===== src/rtl/lod_job_scheduler.sv =====
// lod_job_scheduler: serves a latched request mask from its highest set bit to
// its lowest, one shared-ALU operation at a time.
module lod_job_scheduler #(
    parameter int unsigned NREQ = 32,
    // Bits needed to hold any index 0..NREQ-1.
    localparam int unsigned IDXW = (NREQ > 1) ? $clog2(NREQ) : 1
) (
    input  logic            clk,
    input  logic            aclr,
    input  logic            ce,
    input  logic            sclr,
    input  logic            start,
    input  logic [NREQ-1:0] req_vec,
    output logic            grant_valid,
    output logic [IDXW-1:0] grant_idx,
    input  logic            grant_ready,
    input  logic            alu_done,
    output logic            busy,
    output logic            done,
    output logic [IDXW:0]   served_cnt
);

    typedef enum logic [2:0] {
        StIdle,
        StSelect,
        StIssue,
        StWait,
        StFinish
    } state_e;

    state_e          state_q, state_d;
    logic [NREQ-1:0] pend_q, pend_d;
    logic [IDXW-1:0] idx_q, idx_d;
    logic [IDXW-1:0] lod_idx;
    logic [IDXW:0]   cnt_q, cnt_d;

    // Leading-one detect: ascending scan, so the highest set bit is the last to win.
    always_comb begin
        lod_idx = '0;
        for (int i = 0; i < NREQ; i++) begin
            if (pend_q[i]) begin
                lod_idx = IDXW'(i);
            end
        end
    end

    // State and datapath registers; sclr outranks ce, ce=0 freezes everything.
    always_ff @(posedge clk or posedge aclr) begin
        if (aclr) begin
            state_q <= StIdle;
            pend_q  <= '0;
            idx_q   <= '0;
            cnt_q   <= '0;
        end else if (sclr) begin
            state_q <= StIdle;
            pend_q  <= '0;
            idx_q   <= '0;
            cnt_q   <= '0;
        end else if (ce) begin
            state_q <= state_d;
            pend_q  <= pend_d;
            idx_q   <= idx_d;
            cnt_q   <= cnt_d;
        end
    end

    // Next-state and datapath updates.
    always_comb begin
        state_d = state_q;
        pend_d  = pend_q;
        idx_d   = idx_q;
        cnt_d   = cnt_q;
        case (state_q)
            StIdle: begin
                if (start) begin
                    cnt_d = '0;
                    if (|req_vec) begin
                        pend_d  = req_vec;
                        state_d = StSelect;
                    end else begin
                        state_d = StFinish;
                    end
                end
            end
            StSelect: begin
                idx_d   = lod_idx;
                state_d = StIssue;
            end
            StIssue: begin
                // A coincident alu_done is not looked at here, so it is dropped.
                if (grant_ready) begin
                    pend_d[idx_q] = 1'b0;
                    cnt_d         = cnt_q + {{IDXW{1'b0}}, 1'b1};
                    state_d       = StWait;
                end
            end
            StWait: begin
                if (alu_done) begin
                    state_d = (|pend_q) ? StSelect : StFinish;
                end
            end
            StFinish: begin
                state_d = StIdle;
            end
            default: begin
                state_d = StIdle;
            end
        endcase
    end

    // Moore outputs decoded from the state register.
    always_comb begin
        grant_valid = (state_q == StIssue);
        busy        = (state_q == StSelect) || (state_q == StIssue) || (state_q == StWait);
        done        = (state_q == StFinish);
    end

    assign grant_idx  = idx_q;
    assign served_cnt = cnt_q;

endmodule


===== config.mk =====
export PLATFORM = ihp-sg13g2
export DESIGN_NAME = lod_job_scheduler
export DESIGN_NICKNAME = d
export VERILOG_FILES = /design/src/rtl/lod_job_scheduler.sv
export SDC_FILE = /design/constraint.sdc
export NUM_CORES = 1
export LEC_CHECK = 0
export ABC_AREA = 1
export BUFFER_PORTS_ARGS = -buffer_cell sg13g2_buf_2
export CAP_MARGIN = 20
export CORE_UTILIZATION = 40
export CTS_BUF_LIST = sg13g2_buf_4
export DETAILED_ROUTE_END_ITERATION = 16
export GPL_ROUTABILITY_DRIVEN = 0
export PLACE_DENSITY = 0.58
export SLEW_MARGIN = 25
export SYNTH_ARGS = -nofsm -noshare
export SYNTH_HDL_FRONTEND = slang
export SYNTH_SLANG_ARGS = --single-unit

===== constraint.sdc =====
create_clock -name clk -period 4.6 [get_ports clk]
set_input_delay 0.46 -clock clk [delete_from_list [all_inputs] [get_ports clk]]
set_output_delay 0.46 -clock clk [all_outputs]
set_load 0.02 [all_outputs]

==> reports/summary.txt <==
row count - 29
wl on Metal2 - 5710 microns
Post-Synthesis Net Count - 428
maximum ir drop on the vdd rail - 0.00260 V
multiplexer area fraction after synthesis - 0
number of antenna violations at the first check in global routing - 0
post-route clock skew - 0.00604 ns
Reg2Reg Setup Slack - 2.63 ns
pin count of the biggest net entering global routing - 9
share of total power in sequential cells - 0.633
CTS Sinks - 46
number of register bits inferred by synthesis - 46
number of pins exceeding their max-slew limit in the final report - 0
cell total after placement - 449
switching part of the total - 0.240
leading post-synthesis cells by instance count - sg13g2_nand2_1 (92), sg13g2_o21ai_1 (49), sg13g2_dfrbpq_1 (46), sg13g2_inv_1 (40), sg13g2_a21oi_1 (36)
vertical extent of the die - 148 microns
via count of the first global-routing pass - 2,846
layout overhead on the synthesized area - 12.9%
critical-path maximum fanout - 8
first-pass detailed-route iteration total - 4
main combinational cell family by area after synthesis - simple AND/OR/NAND/NOR gates
vias - 2,693
master of the slowest instance on the critical path - sg13g2_nor3_2
post-route minimum period - 1.97 ns
I/O pin count - 53
total CTS buffers - 9
PwrDens - 167 nW/um^2
number of standard cells in the layout, taps in and fillers out - 460
floorplan die width - 148 microns
# resized after CTS - 0
Buffers on Ports - 52
element type at the critical path end - flip-flop
number of diodes added for antenna fixing - 0
total count of hold-check failures in the final report - 0
buffers from clock root to sink, at most - 2
max-fanout violation count - 0
most used flip-flop cell after synthesis - sg13g2_dfrbpq_1
Rel. slew slack - 0.823
Core Region - 12,400 sq um
share of post-route cells with drive strength above 1 - 0.239
data arrival time of the critical path - 2.08 ns
number of distinct library cell variants in the gate-level netlist after synthesis - 23
number of DRC markers after the initial detailed-route iteration - 130
share of Yosys cell area claimed by the top area cell type - 0.438
placed standard-cell area - 5670 sq um
largest delay contributor family on the critical path - simple AND/OR/NAND/NOR gates
number of hold buffers added after CTS - 0
DR DRC count - 0
average wire per cell in the routed design - 23.6 microns
H-Tree Level Count - 3
RSZ-0062 raised after global routing - no
cell internal power dissipation - 736 uW
total number of nets in the final design - 499
sequential fraction of the synthesis area - 0.438
maximum clock frequency - 508 MHz
Hold Crit Class - reg -> reg
global-route usage over all layers - 0.0696
global-route wire length before repair - 17,400 microns
routed wire length - 10,800 microns
Clock Latency Late Sink - 0.24 ns
total of warnings raised by yosys - 1
post-CTS setup repair buffer count - 0
delay of the slowest critical-path stage - 0.28 ns
critical path cell sequence - nor3_2, inv_1, o21ai_1, a21oi_1, nand3_1, nand2_2, nand2_1, buf_1, nor3_2, buf_1, nand2_1, o21ai_1
proportion of power drawn by the clock network - 0.170
Setup-failing EPs final - 0
power dissipated by switching net loads - 233 uW
final worst path period share - 0.428
routed vias/inst - 5.85
Routed Antenna Nets - 0
top cell type by total area after synthesis - sg13g2_dfrbpq_1
CTS tree - done
CTS Root Buffer Type - sg13g2_buf_4
crit path kind - reg -> reg
Leakage - 0.430 uW
synthesized-area fraction occupied by and/or/nand/nor cells - 0.323
worst slew pin tran - 0.445 ns
die area - 22,000 sq um
required time at the endpoint of the critical path - 4.71 ns
starting density of the core - 0.416
Tap Count - 0
count leader, synth - sg13g2_nand2_1
XOR/XNOR share of the synthesized area - 0
Critical Path Start Type - flip-flop
Mapped Area - 5150 sq um
Metal3 routed WL - 5050 microns
Logic pwr share - 0.197
final non-filler cell area - 5820 sq um
synthesized area per cell - 13.2 sq um
complex-gate fraction of the synthesized area - 0.156
ranking of synthesized cells by area - sg13g2_dfrbpq_1 (44%), sg13g2_nand2_1 (13%), sg13g2_o21ai_1 (8.6%)
overall overflow remaining after global route - 0
TNS Setup - 0 ns
worst path buffer plus inverter count - 3
half-perimeter wire length after detailed placement - 8740 microns
Metal4 routed WL - 76 microns
maximum capacitance violations - 0
gate count after technology mapping - 389
clock transition at the register clock pins on the worst setup and hold paths after CTS - 0.05 ns
run status - finished, final reports clean
## layout make-up
cell class	count	area (sq um)
clock inverter	2	10.9
timing repair buffer	70	602
sequential	46	2250
clock buffer	9	131
multi-input combinational	280	2470
fill	783	6550
inverter	53	348
## per-stage QoR
step | hold slack (ns) | total power [uW] | utilization | setup slack (ns)
6_report | 0.303 | 969 | 0.470 | 2.63
5_1_grt | 0.330 | 1020 | 0.470 | 2.44
4_1_cts | 0.305 | 975 | 0.470 | 2.64
3_5_place_dp | 0.291 | 812 | 0.459 | 2.46
3_3_place_gp | 0.288 | 810 | 0.459 | 2.51
2_1_floorplan | 0.276 | 751 | - | 3.10
## sequential cells by signal (all words and copies together), names as in the netlist
signal	cells
grant_idx	5
state_q	3
pend_q	32
served_cnt	6
## kinds of logic after synthesis
logic type      Yosys count
simple gates            192
compound gates           88
buf+inv                  63
flops                    46
## placed cells by master (no fill, tap or decap)
master	count
sg13g2_nor3_2	2
sg13g2_nor4_1	16
sg13g2_nand2b_1	1
sg13g2_inv_4	7
sg13g2_nand3_1	16
sg13g2_buf_1	18
sg13g2_or3_1	1
sg13g2_nand2_2	33
sg13g2_dfrbpq_1	46
sg13g2_nor3_1	12
sg13g2_nand2_1	92
sg13g2_inv_8	1
sg13g2_nand4_1	2
sg13g2_buf_2	52
sg13g2_a21oi_1	36
sg13g2_nor2_2	1
sg13g2_inv_2	5
sg13g2_nor2_1	13
sg13g2_o21ai_1	49
sg13g2_buf_4	9
sg13g2_a22oi_1	2
sg13g2_a21o_1	1
sg13g2_inv_1	42
sg13g2_nor2b_1	3
## path summary, 6_finish.rpt
path                            start         end  cells after the start
setup / recovery           state_q[2]  pend_q[14]                     12
hold / removal              pend_q[0]   pend_q[0]                      2
setup reg to reg           state_q[2]  pend_q[14]                     12
hold reg to reg             pend_q[0]   pend_q[0]                      2
max in group asynchronous        aclr  pend_q[30]                      5
min in group asynchronous        aclr   pend_q[6]                      2
## worst min-delay path: stages (launching register included)
cell	delay [ns]
sg13g2_dfrbpq_1	0.19
sg13g2_inv_1	0.03
sg13g2_o21ai_1	0.05
## power by group through the flow
stage | Clock (uW) | Sequential (uW) | Combinational [uW]
2_1_floorplan | 0 | 621 | 131
3_3_place_gp | 0 | 620 | 190
3_5_place_dp | 0 | 621 | 191
4_1_cts | 169 | 614 | 192
5_1_grt | 187 | 617 | 216
6_report | 165 | 614 | 191
## routing by layer
metal	track usage	up-vias	part of all wire
Metal2	0.173	1208	0.53
Metal4	0	2	0.0070
Metal1	-	1455	-
Metal5	0	-	0.00065
Metal3	0.112	28	0.47
No activity file was read; power rests on OpenSTA's default activity.
